===== config.mk =====
export PLATFORM = asap7
export DESIGN_NAME = one_to_four_distributor_flat
export DESIGN_NICKNAME = d
export VERILOG_FILES = /design/src/rtl/one_to_four_distributor_if.sv /design/src/rtl/one_to_four_distributor.sv /design/src/flat_wrapper.sv
export SDC_FILE = /design/constraint.sdc
export NUM_CORES = 1
export LEC_CHECK = 0
export BUFFER_PORTS_ARGS = -buffer_cell BUFx2_ASAP7_75t_R
export CAP_MARGIN = 10
export CORE_ASPECT_RATIO = 0.8
export CORE_UTILIZATION = 35
export CORNER = BC
export CTS_CLUSTER_DIAMETER = 50
export CTS_CLUSTER_SIZE = 12
export DETAILED_ROUTE_END_ITERATION = 10
export PLACE_DENSITY = 0.59
export REMOVE_ABC_BUFFERS = 1
export SLEW_MARGIN = 20
export SYNTH_ARGS = -nofsm -noshare
export SYNTH_HDL_FRONTEND = slang
export SYNTH_SLANG_ARGS = --single-unit

===== constraint.sdc =====
# times in ps, capacitances in fF
create_clock -name clk -period 237 [get_ports clk]
set_input_delay 35.55 -clock clk [delete_from_list [all_inputs] [get_ports clk]]
set_output_delay 35.55 -clock clk [all_outputs]
set_load 2 [all_outputs]

===== src/rtl/one_to_four_distributor_if.sv =====
// Handshake bundle between one producer, the 1-to-4 distributor and its four consumers.
// master: producer/consumer side (drives din, select, in_valid, out_ready).
// slave:  distributor side (drives in_ready, out_data, out_valid).
interface one_to_four_distributor_if #(
  parameter int WIDTH = 1
);
  logic [WIDTH-1:0]   din;
  logic               E0;
  logic               E1;
  logic               in_valid;
  logic               in_ready;
  logic [4*WIDTH-1:0] out_data;
  logic [3:0]         out_valid;
  logic [3:0]         out_ready;

  modport master (
    output din, E0, E1, in_valid, out_ready,
    input  in_ready, out_data, out_valid
  );

  modport slave (
    input  din, E0, E1, in_valid, out_ready,
    output in_ready, out_data, out_valid
  );
endinterface


===== src/rtl/one_to_four_distributor.sv =====
// Registered 1-to-4 data distributor with a 1-entry holding register per channel.
// Optional feature macro: DISTRIBUTOR_ROUND_ROBIN_EN
//   defined   -> E0/E1 ignored, a 2-bit round-robin pointer picks the target channel
//   undefined -> target channel is {E1,E0}
//
// Handshake: a word moves across an interface in any cycle where valid and ready
// are both high at the rising edge. in_ready depends only on the target channel's
// occupancy and its consumer's out_ready, never on in_valid. Once out_valid[n]
// is high, out_data[n]/out_valid[n] stay put until out_ready[n] is seen.
module one_to_four_distributor #(
  parameter int WIDTH = 1,
  parameter int CNT_W = 8
) (
  input  logic                       clk,
  input  logic                       rst_n,
  one_to_four_distributor_if.slave   bus,
  output logic [CNT_W-1:0]           xfer_cnt
);

  logic [1:0]         w_tgt;
  logic               w_in_ready;
  logic               w_accept;
  logic [3:0]         r_valid;
  logic [4*WIDTH-1:0] r_data;
  logic [CNT_W-1:0]   r_cnt;

`ifdef DISTRIBUTOR_ROUND_ROBIN_EN
  logic [1:0] r_rr_ptr;

  // Round-robin pointer: advances only on an accepted word, holds during stalls.
  always_ff @(posedge clk) begin
    if (!rst_n) begin
      r_rr_ptr <= 2'd0;
    end else if (w_accept) begin
      r_rr_ptr <= r_rr_ptr + 2'd1;
    end
  end

  assign w_tgt = r_rr_ptr;
`else
  assign w_tgt = {bus.E1, bus.E0};
`endif

  // A word can enter when the target slot is empty or is being emptied this cycle.
  // No alternate channel is ever chosen when the target is blocked.
  assign w_in_ready = rst_n & (~r_valid[w_tgt] | bus.out_ready[w_tgt]);
  assign w_accept   = bus.in_valid & w_in_ready;

  // Per-channel holding registers: load on accept (wins over drain), clear on drain.
  always_ff @(posedge clk) begin
    if (!rst_n) begin
      r_valid <= 4'd0;
      r_data  <= '0;
    end else begin
      for (int n = 0; n < 4; n++) begin
        if (w_accept && (w_tgt == 2'(n))) begin
          r_data[n*WIDTH +: WIDTH] <= bus.din;
          r_valid[n]               <= 1'b1;
        end else if (r_valid[n] && bus.out_ready[n]) begin
          r_valid[n]               <= 1'b0;
        end
      end
    end
  end

  // Accepted-word counter, wraps naturally at 2^CNT_W.
  always_ff @(posedge clk) begin
    if (!rst_n) begin
      r_cnt <= '0;
    end else if (w_accept) begin
      r_cnt <= r_cnt + {{(CNT_W-1){1'b0}}, 1'b1};
    end
  end

  assign bus.in_ready  = w_in_ready;
  assign bus.out_valid = r_valid;
  assign bus.out_data  = r_data;
  assign xfer_cnt      = r_cnt;

endmodule


===== src/flat_wrapper.sv =====
// flat-port wrapper written by rule: the top's interface ports become plain ports
module one_to_four_distributor_flat 
#(
  parameter int WIDTH = 1,
  parameter int CNT_W = 8
)
  (clk, rst_n, xfer_cnt, bus_din, bus_E0, bus_E1, bus_in_valid, bus_out_ready, bus_in_ready, bus_out_data, bus_out_valid);
  one_to_four_distributor_if #(.WIDTH(WIDTH)) bus_i ();
  input  logic clk;
  input  logic rst_n;
  output logic [CNT_W-1:0] xfer_cnt;
  input wire logic [$bits(bus_i.din)-1:0] bus_din;
  input wire logic [$bits(bus_i.E0)-1:0] bus_E0;
  input wire logic [$bits(bus_i.E1)-1:0] bus_E1;
  input wire logic [$bits(bus_i.in_valid)-1:0] bus_in_valid;
  input wire logic [$bits(bus_i.out_ready)-1:0] bus_out_ready;
  output wire logic [$bits(bus_i.in_ready)-1:0] bus_in_ready;
  output wire logic [$bits(bus_i.out_data)-1:0] bus_out_data;
  output wire logic [$bits(bus_i.out_valid)-1:0] bus_out_valid;
  assign bus_i.din = bus_din;
  assign bus_i.E0 = bus_E0;
  assign bus_i.E1 = bus_E1;
  assign bus_i.in_valid = bus_in_valid;
  assign bus_i.out_ready = bus_out_ready;
  assign bus_in_ready = bus_i.in_ready;
  assign bus_out_data = bus_i.out_data;
  assign bus_out_valid = bus_i.out_valid;
  one_to_four_distributor #(.WIDTH(WIDTH), .CNT_W(CNT_W)) u_core (.clk(clk), .rst_n(rst_n), .bus(bus_i), .xfer_cnt(xfer_cnt));
endmodule

Word level (Yosys, flattened, before mapping)

Index checks and enable logic that the tools add are counted.
W data, S select, Z words.

Flip-flop bits (word level): 16
Output and inout port bits: 17
Input port bits: 10
Latch bits: 0
Word-level logic and storage cells: 43
Bits in writable memories: 0
Bits in read-only memories: 0
Memories kept: 0

Bitwise gates (word level): 4
$mul: 0
Shift-type cells: 0
Add/subtract/negate cells: 1
Divide/modulo/power cells: 0
Eq/ne operators: 3
Reductions and logical operators: 13
Order comparisons: 1
Multiplexer cells: 12

Operators with widths:

| operator              | number |
|---|---|
| $mux W1               | 10 |
| $add A8 B1 Y8 const B | 1 |
| $logic_and A1 B1 Y1   | 8 |
| $reduce_bool A2 Y1    | 4 |
| $bmux W1 S2           | 2 |
| $eq A2 B2 Y1 const B  | 2 |
| $lt A2 B3 Y1 const B  | 1 |
| $and A1 B1 Y1         | 2 |
| $eq A2 B1 Y1 const B  | 1 |
| $logic_not A2 Y1      | 1 |
| $not A1 Y1            | 1 |
| $or A1 B1 Y1          | 1 |

Longest topological paths before layout

Gate-level depths: netlist of run 1.

Word-level depth: 8
Mapped depth: 6

Least setup slack after synthesis of run 1

OpenSTA, ideal clock, no wires.

Kind: flip-flop to output port
Start point: register u_core.r_valid[1] (netlist: u_core.bus.out_valid[1])
End point: output bus_in_ready
Stages on the path, launching flop included: 6
Path slack: 62.4 ps
Arrival: 139.1 ps
Required time: 201.4 ps
Path buffers: 1
Cells stage by stage: DFFHQNx1 -> OR3x1 -> OA211x2 -> OR2x2 -> BUFx6f -> AND2x2

Longest elaborated chain between the ends: 5

Ends and longest elaborated chain:

| element                           | line                          | source |
|---|---|---|
| from (decl)                       | one_to_four_distributor.sv:23 | `logic [3:0] r_valid;` |
| from (signal assigned)            | one_to_four_distributor.sv:52 | `r_valid <= 4'd0;` |
| from (signal, indexed assignment) | one_to_four_distributor.sv:58 | `r_valid[n] <= 1'b1;` |
| from (signal, indexed assignment) | one_to_four_distributor.sv:60 | `r_valid[n] <= 1'b0;` |
| $bmux W1 S2                       | one_to_four_distributor.sv:46 | `assign w_in_ready = rst_n & (~r_valid[w_tgt] \| bus.out_ready[w_tgt]);` |
| $mux W1 (not written as such)     | one_to_four_distributor.sv:46 |  |
| $not A1 Y1                        | one_to_four_distributor.sv:46 |  |
| $or A1 B1 Y1                      | one_to_four_distributor.sv:46 |  |
| $and A1 B1 Y1                     | one_to_four_distributor.sv:46 |  |
| to (decl)                         | flat_wrapper.sv:17            | `output wire logic [$bits(bus_i.in_ready)-1:0] bus_in_ready;` |

No other way between the ends. The select of a mux whose other input is x is not followed.

Worst setup path in the final report of run 1

Ends and elaborated chain as after synthesis.

==> metrics, run 1 <==
count of warnings emitted by yosys=1; Die Wd=approximately 8.6 microns; Tcrit/Tclk final=94.42%; Die Y=about 7.3 microns; Worst EP required=between 200 and 250 ps; Slew Viols, Final=0; clk root buf=BUFx2; PortBufs=26; Clock Latency Late Sink=~32 ps; # Max-Cap Violations=0; TritonCTS buffer count=3; Yosys cell types=21; Worst slew margin=83.89%; total number of vias=840; status=finished, final reports clean; Worst IR Drop VDD=2.856 mV; CTS Hold Bufs=0; hold_sp=bus_din; H-tree depth=1; post-CTS setup buffer count=0; Core Area=~34 sq um; R2R Path End=u_core.xfer_cnt[7]; vias per cell=5.091; # rows=19; Routed Antenna Nets=0; Layout area overhead=23.32%; pin count of the biggest net entering global routing=20; clk sinks=16; initial DRC count=14; TritonRoute pass-1 iters=3; CP endpoint=bus_in_ready; DRT Wirelength=roughly 200 microns; Die Area=around 63 sq um; Reg clk slew, reported paths=20 ps; CP startpoint=u_core.bus.out_valid[1]; setup slack, reg-to-reg=65 ps; Mapped Avg Cell Area=~0.12 sq um; final setup violation count=0; highest-count cells in the layout ignoring fill and taps=29 x BUFx2, 26 x INVx1, 16 x DFFHQNx1; gpl congestion=approximately 0.48; vias in the first global route=901; Worst Hold Class=input pin to flop; PostCTS Resize Cnt=0; worst endpoint data arrival time=around 190 ps; crit path time final=223.8 ps; most common cell after layout, fill and taps aside=BUFx2; share of layout cells above drive strength 1=39.37%; number of I/O pins=27; Layout Nets=between 100 and 150; DR WL/cell=around 1.2 microns; Fill cells=200; Max Clock Skew=around 1.9 ps; number of synthesized register bits=16; Max Clock Freq=roughly 4.5 GHz; Reg2Reg Depth=5; ANT cells=0; startpoint types=flop; Residual DRC=0; HPWL Detailed=between 150 and 200 microns; Pleak=a little over 9 nW; Mapped Cells=a little over 100; worst r2r src=u_core.xfer_cnt[1]; GRT overflow=0; Fin. Hold Viols=0; Slew @ Worst Pin=a little over 50 ps; sequential share of the synthesized area=roughly two fifths; Setup CP Type=flop to output pin; Post-Route Setup TNS=0 ps; first-pass GRT wire length=353 microns; CTS max path bufs=2; RSZ-0062 raised after global routing=false; Power Dens Cells=11890 nW/um^2; crit end category=output pin; Synth Cell Area=12.19 sq um; CTS tree=done; global-route usage over all layers=under 10%; Hold Slack=about 20 ps; Starting Density=between 30% and 40%; crit-path max FO=6
[synthesized netlist by cell type]
master,n,area [sq um]
INVx1,26,1.137
DFFHQNx1,16,4.666
OR5x1,1,0.1166
OR3x1,2,0.1750
NOR2x1,4,0.3499
NOR3x1,2,0.3208
XNOR2x1,5,0.8748
AND4x1,1,0.1021
OR2x2,3,0.2624
AND3x1,6,0.5249
OA211x2,7,0.8165
AND2x2,6,0.5249
BUFx3,1,0.08748
AOI21x1,4,0.4666
OA21x2,5,0.5103
BUFx2,2,0.1458
AO21x1,4,0.3499
NAND2x1,1,0.08748
OR4x1,4,0.4082
BUFx6f,1,0.1458
AND5x1,1,0.1166
[layout make-up]
type	instances	area (sq um)	share of cell area, %
repair buffers	26	1.895	12.61
inverters	26	1.137	7.565
multi-input cells	56	6.007	39.96
well taps	38	1.108	7.371
flip-flops and latches	16	4.666	31.04
clock buffers	3	0.2187	1.455
[state kept, by name, indices dropped and copies added (netlist names)]
signal / flops
u_core.bus.out_data: 4
u_core.bus.out_valid: 4
u_core.xfer_cnt: 8
[power breakdown]
part           internal (mW)  switching (mW)
clock network         0.0173          0.0309
registers              0.104         0.00204
logic                 0.0109          0.0134
total                  0.132          0.0463
[routing by layer]
layer  track usage (%)  vias up  wire length, microns
M5               2.121        0                    14
M4               2.643       17                    17
M3               8.217       37                    86
M7                   0        -                     0
M2               8.871      414                    85
M6                   0        0                     0
M1                   -      372                     -
[metrics by stage]
step | power, mW | setup WS [ps] | utilization (%) | instances | cell area (sq um)
2_1_floorplan | 0.1233 | 66.91 | - | 98 | 11.81
3_3_place_gp | 0.1347 | 40.06 | 44.19 | 162 | 14.81
3_5_place_dp | 0.1348 | 38.91 | 44.19 | 162 | 14.81
4_1_cts | 0.1800 | 11.99 | 44.85 | 165 | 15.03
5_1_grt | 0.1847 | 6.044 | 44.85 | 165 | 15.03
6_report | 0.1787 | 13.23 | 44.85 | 165 | 15.03
[worst max-delay path: stages, from the launching register on]
cell	delay, ps
DFFHQNx1	44
OR3x1	22
OA211x2	31
OR2x2	27
AND2x2	17
BUFx2	15
[kinds of logic (layout without fill, tap and decap cells)]
group,Yosys count,count (layout),synth area share [%]
AND/OR/NAND/NOR,31,31,24.52
buffers and inverters,30,55,12.44
AO/OA/AOI/OAI,20,20,17.58
flip-flops,16,16,38.28
XOR/XNOR,5,5,7.177
[how the worst min path moves through the flow]
stage	endpoint	slack, ps	cells after the start
after floorplan	u_core.bus.out_valid[0]	36	1
after global placement	u_core.xfer_cnt[7]	47	2
after detailed placement	u_core.xfer_cnt[7]	49	2
after CTS	u_core.bus.out_data[3]	20	2
after global routing	u_core.bus.out_data[3]	19	2
final	u_core.bus.out_data[3]	20	2
(Power assumes the default switching activity.)
==> run 2: changes to the inputs <==
--- a/config.mk
+++ b/config.mk
@@ -7,7 +7,6 @@
 export LEC_CHECK = 0
 export BUFFER_PORTS_ARGS = -buffer_cell BUFx2_ASAP7_75t_R
 export CAP_MARGIN = 10
-export CORE_ASPECT_RATIO = 0.8
 export CORE_UTILIZATION = 35
 export CORNER = BC
 export CTS_CLUSTER_DIAMETER = 50
==> run 2 against run 1 <==
Sequential power barely moved. Non-clock buffer count did not move. First-iteration DRC count rose by 71%. Sequential share of layout area fell by 0.24 points.
==> metrics, run 2 (same netlist as run 1, synthesis figures left out) <==
status=finished, final reports clean; GRT overflow=0; Fill cells=between 150 and 200; HPWL Detailed=approximately 170 microns; Max Clock Freq=~4.5 GHz; CTS max path bufs=2; worst endpoint data arrival time=around 190 ps; crit-path max FO=6; Layout Nets=139; CTS Hold Bufs=0; # Max-Cap Violations=0; Starting Density=36.86%; Post-Route Setup TNS=0 ps; Clock Latency Late Sink=32 ps; CP cell instances=OR3x1 -> OA211x2 -> OR2x2 -> AND2x2 -> BUFx2; PortBufs=26; pin count of the biggest net entering global routing=20; slowest stage cell on the critical path=DFFHQNx1; Slew @ Worst Pin=about 50 ps; vias in the first global route=903; global-route usage over all layers=under 10%; PostCTS Resize Cnt=0; Tcrit/Tclk final=between 90 and 100%; total number of vias=around 870; DRT Wirelength=210 microns; CTS tree=done; Max Clock Skew=about 2.1 ps; vias per cell=about 5.2; Die Wd=around 8 microns; Worst EP required=slightly above 200 ps; clk sinks=16; Die Area=62.43 sq um; post-CTS setup buffer count=0; most common cell after layout, fill and taps aside=BUFx2; DR WL/cell=1.243 microns; largest stage delay on the critical path=~45 ps; number of I/O pins=27; Reg clk slew, reported paths=20 ps; Power Dens Cells=11790 nW/um^2; Slew Viols, Final=0; Tot Pwr=0.1786 mW; gpl congestion=between 0.4 and 0.5; crit end category=output pin; Layout area overhead=24.28%; Worst Hold Class=input pin to flop; Worst IR Drop VDD=about 4.7 mV; Fin. Hold Viols=0; final setup violation count=0; cell family with most CP delay=simple AND/OR/NAND/NOR gates; # rows=21; highest-count cells in the layout ignoring fill and taps=29 x BUFx2, 26 x INVx1, 16 x DFFHQNx1; TritonRoute pass-1 iters=2; TritonCTS buffer count=3; flip-flop count of the largest register after layout=8; clk root buf=BUFx2; share of layout cells above drive strength 1=between 30% and 40%; H-tree depth=1; Worst slew margin=between 80% and 90%; crit path time final=224.2 ps; RSZ-0062 raised after global routing=false; Die Y=7.901 microns; ANT cells=0; startpoint types=flop; Routed Antenna Nets=0; Setup CP Type=flop to output pin; Hold Slack=approximately 19 ps; first-pass GRT wire length=approximately 360 microns; Residual DRC=0; Core Area=about 33 sq um; initial DRC count=24; Pleak=a little over 9 nW; Buf/Inv on CP=1
## run 2: cell counts in the layout (fill, tap and decap cells not counted)
No cell type changed its count.
## run 2: layer usage
metal,wire [microns],track usage [%]
M4,24,3.099
M3,89,8.457
M5,10,1.857
M6,0,0
M2,86,9.097
M7,0,0
## run 2: cell type report
class                   instances  area [sq um]  area share [%]
multi-input cells              56         6.007           39.65
flip-flops and latches         16         4.666           30.80
repair buffers                 26         1.895           12.51
well taps                      42         1.225           8.085
inverters                      26         1.137           7.507
clock buffers                   3        0.2187           1.444
## run 2: path summary, 6_finish.rpt
check | cells past startpoint | to | start | slack (ps)
max | 5 | bus_in_ready | u_core.bus.out_valid[1] | 13
min reg2reg | 2 | u_core.xfer_cnt[7] | u_core.xfer_cnt[7] | 48
min | 2 | u_core.bus.out_data[2] | bus_din | 19
max reg2reg | 5 | u_core.xfer_cnt[7] | u_core.xfer_cnt[0] | 63
## run 2: through the flow
step | area (sq um) | worst slack, ps | cells | util [%]
floorplan | 11.81 | 66.91 | 98 | -
global placement | 14.93 | 40.21 | 166 | 45.15
detailed placement | 14.93 | 38.97 | 166 | 45.15
CTS | 15.15 | 11.59 | 169 | 45.81
global route | 15.15 | 6.844 | 169 | 45.81
finish | 15.15 | 12.76 | 169 | 45.81
## run 2: where the power goes
part	internal (mW)	total, mW	switching, mW	leakage [nW]
Combinational	0.0109	0.0243	0.0134	6.36
Clock	0.0173	0.0480	0.0307	0.130
Sequential	0.104	0.106	0.00208	2.63
Total	0.132	0.179	0.0462	9.12
==> run 3: changes to the inputs <==
--- a/config.mk
+++ b/config.mk
@@ -5,16 +5,18 @@
 export SDC_FILE = /design/constraint.sdc
 export NUM_CORES = 1
 export LEC_CHECK = 0
+export ABC_AREA = 1
 export BUFFER_PORTS_ARGS = -buffer_cell BUFx2_ASAP7_75t_R
 export CAP_MARGIN = 10
-export CORE_UTILIZATION = 35
+export CORE_UTILIZATION = 30
 export CORNER = BC
 export CTS_CLUSTER_DIAMETER = 50
 export CTS_CLUSTER_SIZE = 12
 export DETAILED_ROUTE_END_ITERATION = 10
-export PLACE_DENSITY = 0.59
+export PLACE_DENSITY = 0.51
 export REMOVE_ABC_BUFFERS = 1
 export SLEW_MARGIN = 20
 export SYNTH_ARGS = -nofsm -noshare
 export SYNTH_HDL_FRONTEND = slang
 export SYNTH_SLANG_ARGS = --single-unit
+export TNS_END_PERCENT = 50
==> run 3 against run 2 <==
Power rose by 16%. Non-clock buffer count rose by 2. Area after synthesis rose by 25%. Final cell count rose by 18%.
==> metrics, run 3 <==
status=finished, final reports clean; vias per cell=4.930; number of I/O pins=27; Fill cells=255; CTS max path bufs=2; Mapped Cells=about 120; Slew Viols, Final=0; flip-flop count of the largest register after layout=8; CTS Hold Bufs=0; Switch Pwr=roughly 0.06 mW; Pleak=10.87 nW; WL M2=between 90 and 100 microns; Tcrit/Tclk final=between 80% and 90%; sequential share of power=roughly half; cell count after placement=around 200; share of layout cells above drive strength 1=37.84%; HPWL Detailed=208.4 microns; Worst IR Drop VDD=~3.8 mV; startpoint types=flop; Die Area=83.10 sq um; TritonRoute pass-1 iters=2; Max Clock Skew=about 2.4 ps; TritonCTS buffer count=3; DRT Wirelength=256 microns; Hold Slack=roughly 20 ps; crit end category=output pin; Layout area overhead=20.92%; pin count of the biggest net entering global routing=11; Clock Latency Late Sink=33 ps; Starting Density=a little under a third; Worst Hold Class=input pin to flop; RSZ-0062 raised after global routing=false; Tot Pwr=just over 0.2 mW; Top FF cell, synth=DFFHQNx1; Fin. Hold Viols=0; Max Clock Freq=around 5 GHz; top cells by area, synth=DFFHQNx1 31%, AOI21x1 12%, NAND2x1 9.8%, NOR2x1 7.5%, XOR2x2 6.3%; switching portion of total power=between 20% and 30%; Residual DRC=0; Synth top area share=30.71%; PostCTS Resize Cnt=0; # rows=26; Yosys cell types=21; Logic pwr share=a little under a fifth; total number of vias=about 1000; count of warnings emitted by yosys=1; most common cell after layout, fill and taps aside=BUFx2; global-route usage over all layers=roughly 4.3%; Worst slew margin=82.09%; Post-Route Setup TNS=0 ps; clk root buf=BUFx2; Die Y=9.116 microns; P_int=around 0.15 mW; H-tree depth=1; vias in the first global route=1061; first-pass GRT wire length=~440 microns; clk sinks=16; Layout Nets=between 150 and 200; final setup violation count=0; Detail Route M4 WL=approximately 25 microns; post-CTS setup buffer count=0; sequential share of the synthesized area=30.71%; Worst EP required=201 ps; largest stage delay on the critical path=46 ps; Core Area=around 50 sq um; gpl congestion=~0.5; crit path time final=~200 ps; GRT overflow=0; Synth async-reset ratio=0%; Mapped Avg Cell Area=roughly 0.12 sq um; highest-count cells in the layout ignoring fill and taps=29 x BUFx2, 17 x NAND2x1, 16 x INVx1, 16 x DFFHQNx1, 15 x AOI21x1; Power Dens Cells=~11000 nW/um^2; Synth top cells by count=17 x NAND2x1, 16 x DFFHQNx1, 16 x INVx1, 15 x AOI21x1, 13 x NOR2x1; Synth Cell Area=about 15 sq um; initial DRC count=11; slowest stage cell on the critical path=DFFHQNx1; ANT cells=0; Final Non-Filler Cells=200; Setup CP Type=flop to output pin; # Max-Cap Violations=0; number of synthesized register bits=16; routed length on M3=between 100 and 150 microns; Slew @ Worst Pin=~57 ps; DR WL/cell=between 1 and 1.5 microns; Die Wd=a little over 9 microns; Reg clk slew, reported paths=22 ps; CTS tree=done; Yosys top cell by area=DFFHQNx1; worst endpoint data arrival time=between 150 and 200 ps; Clock power frac=a little under 30%; PortBufs=26; most frequent cell after synthesis=NAND2x1; crit-path max FO=5; Routed Antenna Nets=0; CP cell instances=NOR2x1 -> OAI21x1 -> NAND2x1 -> AOI21x1 -> BUFx3 -> BUFx2
==> run 3: cell types whose count changed after synthesis, moves of 3 or more <==
cell,change
AND3x1,-4
AO21x1,-4
AOI21x1,+11
INVx1,-10
NAND2x1,+16
NAND2x2,+3
NAND3x1,+4
NOR2x1,+9
OA211x2,-7
OA21x2,-5
OAI21x1,+8
OR4x1,-4
XNOR2x1,-5
XOR2x2,+6
==> run 3: routing by layer <==
layer,vias up,GRT usage [%],part of all wire [%]
M1,422,-,-
M2,510,8.033,38
M3,43,9.206,49
M4,11,2.929,9.8
M5,0,0.6982,3.1
M6,0,0,0
M7,-,0,0
==> run 3: logic make-up (layout without fill, tap and decap cells) <==
logic type             count (synthesis)  after routing  synth area share [%]
AO/OA/AOI/OAI                         23             23                 17.66
XOR/XNOR                               6              6                 6.334
AND/OR/NAND/NOR                       51             51                 33.30
flip-flops                            16             16                 30.71
buffers and inverters                 26             52                 12.00
==> run 3: worst max-delay path: cells and delay by family, from the launching register on <==
kind,cells,cell delay (ps)
flops,1,46
compound gates,2,27
simple gates,2,22
buf+inv,2,40
==> run 3: path summary, 6_finish.rpt <==
check                                        startpoint  slack, ps  cells past startpoint                      end
worst max-delay path            u_core.bus.out_valid[2]         32                      6             bus_in_ready
worst min-delay path                   bus_out_ready[1]         20                      3  u_core.bus.out_valid[1]
worst max register to register       u_core.xfer_cnt[0]         68                      6       u_core.xfer_cnt[7]
worst min register to register       u_core.xfer_cnt[0]         49                      1       u_core.xfer_cnt[0]
==> run 3: cell type report <==
cell class              instances  area [sq um]  area share [%]
inverters                      20         1.079           5.873
flip-flops and latches         16         4.666           25.40
clock buffers                   4        0.3353           1.825
well taps                      52         1.516           8.254
multi-input cells              80         8.704           47.38
repair buffers                 28         2.070           11.27
==> run 3: power groups by stage <==
stage          clock, mW  combinational (mW)  sequential (mW)
2_1_floorplan          0              0.0245            0.111
3_3_place_gp           0              0.0394            0.111
3_5_place_dp           0              0.0396            0.111
4_1_cts           0.0638              0.0396            0.107
5_1_grt           0.0663              0.0411            0.107
6_report          0.0617              0.0391            0.107
==> run 3: through the flow <==
step | util (%) | cell area [sq um] | setup WS (ps)
6_report | 36.99 | 18.37 | 32.46
5_1_grt | 36.99 | 18.37 | 26.17
4_1_cts | 36.99 | 18.37 | 32.33
3_5_place_dp | 36.32 | 18.04 | 38.39
3_3_place_gp | 36.32 | 18.04 | 40.20
2_1_floorplan | - | 14.45 | 34.77
